File: src/rtl/pl_hazard_pkg.sv
// Shared types and constants for the pipeline hazard controller and its
// multiply/divide occupancy timer.
package pl_hazard_pkg;

    localparam int MD_CNT_W = 6;

    typedef enum logic {
        IDLE = 1'b0,
        BUSY = 1'b1
    } md_state_t;

    // Occupancy of N cycles is counted N-1 down to 0 while in BUSY.
    function automatic logic [MD_CNT_W-1:0] md_load(input int unsigned lat);
        return MD_CNT_W'(lat - 1);
    endfunction

endpackage

File: src/rtl/pl_muldiv_timer.sv
// Multiply/divide occupancy timer: IDLE/BUSY FSM with a 6-bit down-counter.
// busy is high for exactly MUL_LAT or DIV_LAT cycles after a start in IDLE.
module pl_muldiv_timer
    import pl_hazard_pkg::*;
#(
    parameter int unsigned MUL_LAT = 4,
    parameter int unsigned DIV_LAT = 32
) (
    input  logic clk,
    input  logic rst,
    input  logic start,
    input  logic is_div,
    output logic busy
);

    localparam logic [MD_CNT_W-1:0] MUL_LOAD = md_load(MUL_LAT);
    localparam logic [MD_CNT_W-1:0] DIV_LOAD = md_load(DIV_LAT);

    md_state_t             state_q, state_d;
    logic [MD_CNT_W-1:0]   cnt_q, cnt_d;

    always_ff @(posedge clk or posedge rst) begin
        if (rst) begin
            state_q <= IDLE;
            cnt_q   <= '0;
        end else begin
            state_q <= state_d;
            cnt_q   <= cnt_d;
        end
    end

    // A start while BUSY is dropped; the running operation is never restarted.
    always_comb begin
        state_d = state_q;
        cnt_d   = cnt_q;
        case (state_q)
            IDLE: begin
                if (start) begin
                    state_d = BUSY;
                    cnt_d   = is_div ? DIV_LOAD : MUL_LOAD;
                end
            end
            BUSY: begin
                if (cnt_q == '0) begin
                    state_d = IDLE;
                end else begin
                    cnt_d = cnt_q - 1'b1;
                end
            end
            default: begin
                state_d = IDLE;
                cnt_d   = '0;
            end
        endcase
    end

    assign busy = (state_q == BUSY);

endmodule

File: src/rtl/pl_hazard_control.sv
// Pipeline stall/flush control: load-use and mult/div (HI/LO) hazards, taken-branch flush.
// Macro PL_MULDIV_EN enables the mult/div occupancy timer and its hazard.
module pl_hazard_control
    import pl_hazard_pkg::*;
#(
    parameter int unsigned MUL_LAT = 4,
    parameter int unsigned DIV_LAT = 32
) (
    input  logic       clk,
    input  logic       rst,
    input  logic [4:0] ID_rs,
    input  logic [4:0] ID_rt,
    input  logic       ID_uses_rt,
    input  logic       ID_reads_hilo,
    input  logic       ID_md_op,
    input  logic [4:0] ID_EX_rt,
    input  logic       ID_EX_mem_read,
    input  logic       EX_branch_taken,
    input  logic       EX_md_start,
    input  logic       EX_md_is_div,
    output logic       pc_write,
    output logic       IF_ID_write,
    output logic       IF_ID_flush,
    output logic       ID_EX_flush,
    output logic       md_busy
);

    logic load_use;
    logic md_hazard;
    logic md_busy_w;

    // Register 0 is hard-wired zero, so a load to it never creates a dependency.
    assign load_use = ID_EX_mem_read && (ID_EX_rt != 5'd0) &&
                      ((ID_EX_rt == ID_rs) || (ID_uses_rt && (ID_EX_rt == ID_rt)));

`ifdef PL_MULDIV_EN
    pl_muldiv_timer #(
        .MUL_LAT (MUL_LAT),
        .DIV_LAT (DIV_LAT)
    ) u_muldiv_timer (
        .clk    (clk),
        .rst    (rst),
        .start  (EX_md_start),
        .is_div (EX_md_is_div),
        .busy   (md_busy_w)
    );

    assign md_hazard = md_busy_w && (ID_reads_hilo || ID_md_op);
`else
    logic unused_md;

    assign md_busy_w = 1'b0;
    assign md_hazard = 1'b0;
    assign unused_md = ^{clk, ID_reads_hilo, ID_md_op, EX_md_start, EX_md_is_div};
`endif

    // Taken branch outranks any stall: the stalled ID instruction is on the wrong path.
    always_comb begin
        pc_write    = 1'b1;
        IF_ID_write = 1'b1;
        IF_ID_flush = 1'b0;
        ID_EX_flush = 1'b0;
        if (rst) begin
            pc_write    = 1'b0;
            IF_ID_write = 1'b0;
            IF_ID_flush = 1'b1;
            ID_EX_flush = 1'b1;
        end else if (EX_branch_taken) begin
            IF_ID_flush = 1'b1;
            ID_EX_flush = 1'b1;
        end else if (load_use || md_hazard) begin
            pc_write    = 1'b0;
            IF_ID_write = 1'b0;
            ID_EX_flush = 1'b1;
        end
    end

    assign md_busy = md_busy_w;

endmodule

File: config.mk
export PLATFORM = ihp-sg13g2
export DESIGN_NAME = pl_hazard_control
export DESIGN_NICKNAME = d
export VERILOG_FILES = /design/src/rtl/pl_hazard_pkg.sv /design/src/rtl/pl_muldiv_timer.sv /design/src/rtl/pl_hazard_control.sv
export SDC_FILE = /design/constraint.sdc
export NUM_CORES = 1
export LEC_CHECK = 0
export ABC_AREA = 0
export BUFFER_PORTS_ARGS = -buffer_cell sg13g2_buf_2
export CAP_MARGIN = 20
export CORE_AREA = 20 20 83 86
export DETAILED_ROUTE_END_ITERATION = 10
export DIE_AREA = 0 0 103 106
export PLACE_DENSITY = 0.3
export SETUP_SLACK_MARGIN = 0.5
export SLEW_MARGIN = 20
export SYNTH_ARGS = -nofsm -noshare
export SYNTH_HDL_FRONTEND = slang
export SYNTH_SLANG_ARGS = --single-unit
File: constraint.sdc
create_clock -name vclk -period 2.5
set_input_delay 0.5 -clock vclk [all_inputs]
set_output_delay 0.5 -clock vclk [all_outputs]
set_load 0.05 [all_outputs]
==> results of run 1 <==
power by group through the flow:
stage,logic (mW),registers (mW),clock network (mW)
2_1_floorplan,0.0186,0,0
3_3_place_gp,0.0343,0,0
3_5_place_dp,0.0345,0,0
4_1_cts,0.0345,0,0
5_1_grt,0.0368,0,0
placed cells by master (no fill, tap or decap), drive strengths merged:
cell type  synthesis  layout
o21ai              1       1
buf                2      23
or2                2       2
nand3              2       2
xor2               7       7
nor3               1       1
or4                1       1
a21oi              2       2
xnor2              3       3
inv                1       1
tielo              1       1
nor4               1       1
synthesized netlist by cell type:
library cell  n
a21oi_1       2
buf_1         2
inv_1         1
nand3_1       2
nor3_1        1
nor4_2        1
o21ai_1       1
or2_1         2
or4_1         1
tielo         1
xnor2_1       3
xor2_1        7
routing by layer:
layer / vias to the layer above / routed length [um] / global-route usage, %
Metal5: - / 0 / 0
Metal4: 0 / 0 / 0
Metal3: 0 / 534 / 2.47
Metal2: 76 / 704 / 3.63
Metal1: 119 / - / -
stage by stage:
step	power [mW]	instances	setup WS, ns	utilization (%)
2_1_floorplan	0.0186	24	0.517	-
3_3_place_gp	0.0343	45	0.681	12.6
3_5_place_dp	0.0345	45	0.672	12.6
4_1_cts	0.0345	45	0.669	12.6
5_1_grt	0.0368	45	0.593	12.6
6_report	0.0343	45	0.680	12.6
cells by family (layout without fill, tap and decap cells):
kind of cell | Yosys count | count (layout) | synth area share [%]
simple gates | 7 | 7 | 29.0
compound gates | 3 | 3 | 9.68
buf+inv | 3 | 24 | 7.10
xor+xnor | 10 | 10 | 51.6
other cells | 1 | 1 | 2.58
how the worst max path moves through the flow:
stage	cells after the start	end	slack, ns	startpoint
floorplan	5	pc_write	0.52	ID_EX_rt[1]
global placement	7	pc_write	0.68	ID_EX_rt[3]
detailed placement	7	pc_write	0.67	ID_EX_rt[3]
CTS	7	pc_write	0.67	ID_EX_rt[3]
global route	7	IF_ID_write	0.59	ID_EX_rt[3]
finish	7	IF_ID_write	0.68	ID_EX_rt[3]
cell type report:
class,instances,share of cell area (%)
Multi-Input combinational cell,20,53.4
Timing Repair Buffer,23,43.9
Tie cell,1,1.53
Inverter,1,1.15
==> out/summary.md, run 1 <==
The run finished with clean final reports. The max-slew violation count is 0. The number of sequential cells was 0; the maximum fanout encountered on the critical timing path was 3.

The filler cells instantiated in the layout total 299. Once the clock tree was built, the setup fixing pass inserted 0 buffers. The via count of the first global-routing pass came out at 245. Per report_power, the Sequential row totals 0 uW. Cell area reported after detailed placement: 475 sq um. The initial core utilization was 7.45%; the total of buffers placed on input and output ports was 23.

Combinational cells account for 99.4% of the total power. The logs give 0 for the max-capacitance violation count and 1.23 ns for the hold slack. Of all cell types, the one taking the most synthesized area is xor2_1. Synthesis produced a netlist whose cell count is 24. STA classifies the critical path endpoint as a primary output. The die boundary width was 103 um; the footprint of the flip-flops and latches was 0 sq um. The Yosys step of the flow raised 0 warnings. For the full die area, the log shows 10900 sq um.

The share of total power dissipated in sequential elements is 0%. The final number of hold-violating endpoints is 0, and the number of buffers and inverters on the critical path is 2. The average size of a mapped cell was 11.7 sq um; the first-pass GRT wire length was 1.68 mm. The internal portion of the total power is 16.3 uW. The signal on the critical path passes through buf_2 -> xor2_1 -> nor4_2 -> nand3_1 -> a21oi_1 -> a21oi_1 -> buf_2. Per report_power, the top consumer among the power groups is combinational cells. The logs give 0 for the overall overflow remaining after global route and 204 nW for the static leakage power. Timing would allow up to 0.549 GHz.

Setup violations remaining at the end of the flow were counted as 0. Dividing the detail-routed via count by the number of cells gives 4.33. Power spent charging and discharging nets: 17.8 uW. Setup repair after global routing left no endpoint under its margin.

In the finished layout, the clock tree contains a buffer count of 0. The cell depth of the worst hold path came out at 3. At the pin with the least slew margin, the transition time is 0.119 ns.

Number of vias after detailed routing: 195. Of the available clock period, the critical path in the final layout requires 72.8%. The number of nets handed over by synthesis was 48. The number of diodes is 0. The largest individual stage delay along the critical path comes from the cell nor4_2. STA puts the critical path data required time at 2.00 ns. The delay of the slowest critical-path stage is 0.15 ns, and the combinational group power is 34.1 uW. The mean routed wirelength per cell is 27.5 um, and the area of all placed cells without fillers is 475 sq um. The area taken by multi-input logic gates came out at 254 sq um. At the worst endpoint, the arrival time is 1.32 ns. The proportion of netlist area held by the largest area contributor was 36.1%.

The die boundary height was 106 um; the post-layout minimum cycle time was 1.82 ns. The final layout contains routed wiring with a total length of 1.24 mm. The floorplan row count is 16.

The count of antenna-violating nets left after detailed routing was 0. The hold path endpoint is pc_write. The post-route netlist has 53.3% of its cells at a drive strength greater than 1.

The number of different library cells used by synthesis comes to 12. By area the synthesized netlist is led by xor2_1 36%, xnor2_1 15%, nor4_2 7.7%. The setup path with the least slack is of type in2out. Summed over all failing endpoints, the final setup total negative slack is 0 ns. The post-synthesis instance area is 281 sq um, and the first-pass detailed-route iteration total is 2. The region available for standard cell placement spans 3770 sq um. For this run, the total global-route usage over all layers was measured as 1.48%. The logs give 4 for the pin count of the biggest net entering global routing and 0.505 for the final weighted congestion of routability-driven global placement. The worst hold path begins at rst. Compared with the post-synthesis result, the final layout area differs by 69.0%. In this run the tightest slew margin relative to its limit is 95.3%. In the routed design, unresolved DRC markers number 0. For this floorplan the total number of well-tap instances is 0.

The number of antenna violations at the first check in global routing was 0. The path type of the worst min-delay path is in2out. The kind of start point of the critical path is an input port. The net switching share of the total power was 51.9%; the number of buffers added to fix hold violations after cts was 0. Power spread over the standard cell area amounts to 72.2 nW/um^2. In this run, the number of DRC markers left after iteration 0 of detailed routing was 6. The run gives 0 as the max-fanout violation count. The logs give 0 for the total of cells resized after clock tree synthesis and 0.160 mV for the maximum vdd ir drop. For this run, the register share of the synthesized area comes to 0%. The number of I/O pins is 29. The net count of the finished layout is 71.

Among cell families on the critical path, the largest total delay comes from simple AND/OR/NAND/NOR gates.
(Power assumes the default switching activity.)
==> run 2, diff against run 1 <==
- clock period: 2.5 -> 1.6 ns (I/O delays scaled with it)
==> out/summary.md, run 2 (synthesis results as in run 1) <==
The run finished with clean final reports. Cell-by-cell trace of the critical path: buf_16 -> xor2_1 -> nor4_2 -> nand3_1 -> a21oi_2 -> a21oi_2 -> buf_8 (was buf_2 -> xor2_1 -> nor4_2 -> nand3_1 -> a21oi_1 -> a21oi_1 -> buf_2). The fraction of power consumed by sequential logic is 0% (about the same). The commonest non-fill, non-tap cell in the layout is buf_2 (unchanged).

The final critical path takes up 85.1% of the cycle. The post-layout minimum cycle time is 1.36 ns, and the via density per instance is 4.60 (was 4.33). Number of vias after detailed routing: 207 (was 195). The logs give 7.45% (unchanged) for the initial core utilization and 29 (unchanged) for the number of I/O pins. The tools report the worst path arrival time as 1.04 ns (was 1.32 ns).

The die boundary width works out to 103 um (unchanged). The library cell appearing most often on the critical path was a21oi_2. The power in sequential cells was 0 uW.

The run gives 16 (unchanged) as the floorplan row count. The run gives 0.447 mV (was 0.160 mV) as the maximum vdd ir drop. The placeable core area was 3770 sq um (unchanged); the filler cell count was 289 (was 299). The first-pass GRT wire length was 1.77 mm (was 1.68 mm); the count of antenna-violating nets left after detailed routing was 0 (unchanged). The initial detailed-routing violation count came out at 4 (was 6).

The via count of the first global-routing pass came out at 256 (was 245). The run gives 633 sq um (was 475 sq um) as the area of all placed cells without fillers. The maximum fanout encountered on the critical timing path is 2 (was 3). The logs give 10900 sq um (unchanged) for the full die area and 72.6 uW (was 34.1 uW) for the combinational group power. For the final weighted congestion of routability-driven global placement, the log shows 0.550 (was 0.505). The transition at the pin with the smallest max-transition slack was 0.114 ns (was 0.119 ns); the overall overflow remaining after global route was 0 (unchanged).

The critical path's slowest cell is nor4_2 (unchanged). For the clock buffer count in the final layout, the log shows 0 (unchanged). The tools report the logic gate share of total power as 99.7% (was 99.4%). The sum of negative setup slack is 0 ns (unchanged). The run gives 30.1 uW (was 17.8 uW) as the power spent charging and discharging nets. The kind of end point of the critical path was a primary output (unchanged).

The path type of the worst min-delay path was in2out (unchanged). The mean routed wirelength per cell is 27.3 um (was 27.5 um). The static leakage power was 200 nW (was 204 nW).

Max-slew violation count: 0 (unchanged). The run gives 1.23 mm (was 1.24 mm) as the routed wire length. The relative slew slack came out at 95.4% (was 95.3%). The tools report the max-capacitance violation count as 0 (unchanged).

The power per cell area came out at 115 nW/um^2 (was 72.2 nW/um^2). The number of buffers and inverters on the critical path works out to 2 (unchanged). Static timing analysis puts the maximum clock frequency at 0.735 GHz. The layout net count is 71 (unchanged), and the remaining design rule violation count is 0 (unchanged). The area taken by multi-input logic gates came out at 274 sq um (was 254 sq um). The critical setup path kind is in2out (unchanged).

For the global routing usage summed across all routing layers, the log shows 1.51% (was 1.48%). Setup repair after global routing could not meet its margin everywhere. The run gives 4 (unchanged) as the pin count of the biggest net entering global routing. The kind of start point of the critical path is an input port (unchanged). Cell family contributing the most delay on the critical path: simple AND/OR/NAND/NOR gates (unchanged).

The number of diodes came out at 0 (unchanged). The die boundary height is 106 um (unchanged). The net switching share of the total power is 41.4% (was 51.9%). The run gives 0 (unchanged) as the final count of negative-setup-slack endpoints. The delay of the slowest critical-path stage works out to 0.14 ns (was 0.15 ns).

The main power-consuming group is combinational cells (unchanged). The run gives 1.28 ns (was 2.00 ns) as the required arrival time at the worst endpoint. The layout-stage area growth over the synthesis result was 125% (was 69.0%); the max-fanout violation count was 0 (unchanged). The total number of tap cells came out at 0 (unchanged). The number of sequential cells was 0 (unchanged). The logs give 0 sq um (unchanged) for the footprint of the flip-flops and latches and 0 (unchanged) for the number of buffers added to fix hold violations after cts. Internal power consumption: 42.5 uW (was 16.3 uW).

The tools report the first-pass detailed-route iteration total as 2 (unchanged). The tools report the final number of hold-violating endpoints as 0 (unchanged). The tools report the post-CTS setup repair buffer count as 0 (unchanged). The share of cells above drive strength 1 is 62.2% (was 53.3%), and the total of buffers placed on input and output ports is 23 (unchanged).

For the cell area reported after detailed placement, the log shows 488 sq um (was 475 sq um). Most frequent cells in the layout: 15 x buf_2, 7 x xor2_1, 7 x buf_8 (was 23 x buf_2, 7 x xor2_1, 3 x xnor2_1). The run gives 0 (unchanged) as the number of antenna violations at the first check in global routing.
## run 2: cell count changes in the layout (fill, tap and decap cells not counted)
cell and change:
a21oi_2 +2, a21oi_1 -2, or2_2 +1, buf_2 -8, or2_1 -1, buf_16 +1, buf_8 +7, nor3_1 -1
nor3_2 +1
## run 2: power by group through the flow
stage	registers, mW	clock network [mW]	logic [mW]
2_1_floorplan	0	0	0.0326
3_3_place_gp	0	0	0.0551
3_5_place_dp	0	0	0.0550
4_1_cts	0	0	0.0722
5_1_grt	0	0	0.0768
## run 2: final timing paths
check | from | endpoint | slack (ns) | depth (start not counted)
setup / recovery | ID_rt[3] | IF_ID_write | 0.24 | 7
hold / removal | rst | pc_write | 0.84 | 3
## run 2: stage by stage
step | worst slack, ns | hold WS, ns | instances | power [mW] | utilization, %
3_3_place_gp | 0.170 | 0.863 | 45 | 0.0551 | 12.9
5_1_grt | 0.180 | 0.846 | 45 | 0.0768 | 16.8
2_1_floorplan | 0.221 | 0.715 | 24 | 0.0326 | -
6_report | 0.239 | 0.837 | 45 | 0.0728 | 16.8
4_1_cts | 0.195 | 0.838 | 45 | 0.0722 | 16.6
3_5_place_dp | 0.169 | 0.864 | 45 | 0.0550 | 12.9
## run 2: cell type report
cell class         instances  share of cell area (%)
tie cells                  1                    1.15
inverters                  1                   0.860
multi-input cells         20                    43.3
repair buffers            23                    54.7
## run 2: repair_timing
item                                    CTS  global route
pin swaps                                 7             7
endpoints found under the setup margin    3             3
gates resized for setup                  12             1
## run 2: metal layers
metal | part of all wire, % | wire [um] | GRT usage (%) | up-vias
Metal5 | 0 | 0 | 0 | -
Metal4 | 0 | 0 | 0 | 0
Metal3 | 66 | 811 | 3.62 | 0
Metal1 | - | - | - | 119
Metal2 | 34 | 417 | 2.16 | 88
## run 2: worst min-delay path: stages
cell	delay, ns
buf_2	0.06
a21oi_2	0.04
buf_8	0.09
==> run 3, diff against run 2 <==
- MAX_ROUTING_LAYER: not set -> Metal4
==> out/summary.md, run 3 (synthesis results as in run 1) <==
The run finished with clean final reports. The run gives 0.447 mV (about the same) as the maximum vdd ir drop. The core occupancy in the finished layout was 16.8% (unchanged); the final number of hold-violating endpoints was 0 (unchanged). For the clock buffer count in the final layout, the log shows 0 (unchanged).

The run gives 0 (unchanged) as the max-fanout violation count. The final critical-path share of the clock period came out at 85.3% (was 85.1%). The critical path's slowest cell was nor4_2 (unchanged). The path type of the worst min-delay path was in2out (unchanged). The kind of start point of the critical path is an input port (unchanged). The via density per instance is 4.60 (unchanged). The run gives 0 (unchanged) as the total number of tap cells. First-pass detailed-route iteration total: 2 (unchanged). For the layout net count, the log shows 71 (unchanged).

Commonest non-fill, non-tap cell in the layout: buf_2 (unchanged). The initial core utilization is 7.45% (unchanged). The delay of the slowest critical-path stage was 0.14 ns (about the same). The placeable core area was 3770 sq um (unchanged); the full die area was 10900 sq um (unchanged).

The share of cells above drive strength 1 was 62.2% (unchanged). The run gives 72.6 uW (about the same) as the combinational group power. The layout-stage area growth over the synthesis result was 125% (unchanged). The most used routing layer in global routing was Metal3 (unchanged). The static leakage power was 200 nW (unchanged). The net switching share of the total power is 41.4% (about the same). Library cell appearing most often on the critical path: a21oi_2 (unchanged). The number of antenna violations at the first check in global routing came out at 0 (unchanged). The final weighted congestion of routability-driven global placement was 0.686 (was 0.550); the number of I/O pins was 29 (unchanged). Cell-by-cell trace of the critical path: buf_16 -> xor2_1 -> nor4_2 -> nand3_1 -> a21oi_2 -> a21oi_2 -> buf_8 (unchanged). Post-CTS setup repair buffer count: 0 (unchanged).

Count of antenna-violating nets left after detailed routing: 0 (unchanged). For the logic gate share of total power, the log shows 99.7% (about the same). The mean routed wirelength per cell came out at 27.3 um (unchanged). The global routing Metal4 resource utilization was 0% (unchanged). Most frequent cells in the layout: 15 x buf_2, 7 x xor2_1, 7 x buf_8 (unchanged). The run gives 261 (was 256) as the via count of the first global-routing pass.

The power spent charging and discharging nets was 30.1 uW (about the same); the maximum fanout encountered on the critical timing path was 2 (unchanged). Transition at the pin with the smallest max-transition slack: 0.114 ns (unchanged). The critical setup path kind is in2out (unchanged).

For the pin count of the biggest net entering global routing, the log shows 4 (unchanged). The run gives 0 (unchanged) as the number of buffers added to fix hold violations after cts. The kind of end point of the critical path is a primary output (unchanged). The worst path arrival time came out at 1.04 ns (about the same). The run gives 0 (unchanged) as the number of diodes. The routed wire length is 1.23 mm (unchanged), and the fraction of power consumed by sequential logic is 0% (about the same). The logs give 0 ns (unchanged) for the sum of negative setup slack and 0.733 GHz (was 0.735 GHz) for the timing-limited maximum frequency.

The main power-consuming group is combinational cells (unchanged). The internal power consumption was 42.5 uW (about the same); the initial detailed-routing violation count was 4 (unchanged). The post-layout minimum cycle time is 1.36 ns (about the same), and the final count of negative-setup-slack endpoints is 0 (unchanged). The number of sequential cells was 0 (unchanged); the max-slew violation count was 0 (unchanged). Global routing usage summed across all routing layers: 2.13% (was 1.51%). The power in sequential cells was 0 uW. Setup repair after global routing could not meet its margin everywhere. The relative slew slack is 95.4% (unchanged), and the remaining design rule violation count is 0 (unchanged).

Footprint of the flip-flops and latches: 0 sq um (unchanged). The overall overflow remaining after global route was 0 (unchanged); the power per cell area was 115 nW/um^2 (about the same). The die boundary width is 103 um (unchanged), and the first-pass GRT wire length is 1.77 mm (unchanged). The global routing Metal3 resource utilization is 3.62% (unchanged), and the total of buffers placed on input and output ports is 23 (unchanged). Max-capacitance violation count: 0 (unchanged).

The die boundary height was 106 um (unchanged); the floorplan row count was 16 (unchanged). The global routing Metal2 resource utilization came out at 2.16% (unchanged). The number of vias after detailed routing is 207 (unchanged). The required arrival time at the worst endpoint is 1.28 ns (about the same).
[run 3: cell counts in the layout (fill, tap and decap cells not counted)]
Identical to the previous run, type by type.
[run 3: power by group through the flow]
| stage | Clock [mW] | Sequential [mW] | Combinational, mW |
|---|---|---|---|
| after global routing | 0 | 0 | 0.0768 |
| after CTS | 0 | 0 | 0.0722 |
| after detailed placement | 0 | 0 | 0.0550 |
| after global placement | 0 | 0 | 0.0551 |
| after floorplan | 0 | 0 | 0.0326 |
[run 3: metrics by stage]
step                area, sq um  worst slack, ns  hold WS, ns  total power [mW]  instances
CTS                         626            0.195        0.838            0.0722         45
global placement            488            0.170        0.863            0.0551         45
detailed placement          488            0.169        0.864            0.0550         45
floorplan                   310            0.221        0.715            0.0326         24
finish                      633            0.236        0.837            0.0728         45
global route                633            0.180        0.846            0.0768         45
[run 3: final timing paths]
| kind | depth (start not counted) | slack (ns) | end | startpoint |
|---|---|---|---|---|
| max | 7 | 0.24 | IF_ID_write | ID_rt[3] |
| min | 3 | 0.84 | pc_write | rst |
[run 3: layout make-up]
type,count,area [sq um]
timing repair buffer,23,347
tie,1,7.26
multi-input combinational,20,274
fill,289,3140
inverter,1,5.44
[run 3: repair_timing]
item,in CTS,in global routing
pin swaps,7,7
gates resized for setup,12,1
setup endpoints to repair,3,3
[run 3: critical path: cells and delay by family]
family	cells	cell delay, ns
buffers and inverters	2	0.17
AOI/OAI and AO/OA	2	0.20
and+or+nand+nor	2	0.25
xor gates and xnor gates	1	0.10
[run 3: layer usage]
layer	part of all wire, %	wire length (um)
Metal4	0	0
Metal2	34	416
Metal5	0	0
Metal3	66	812
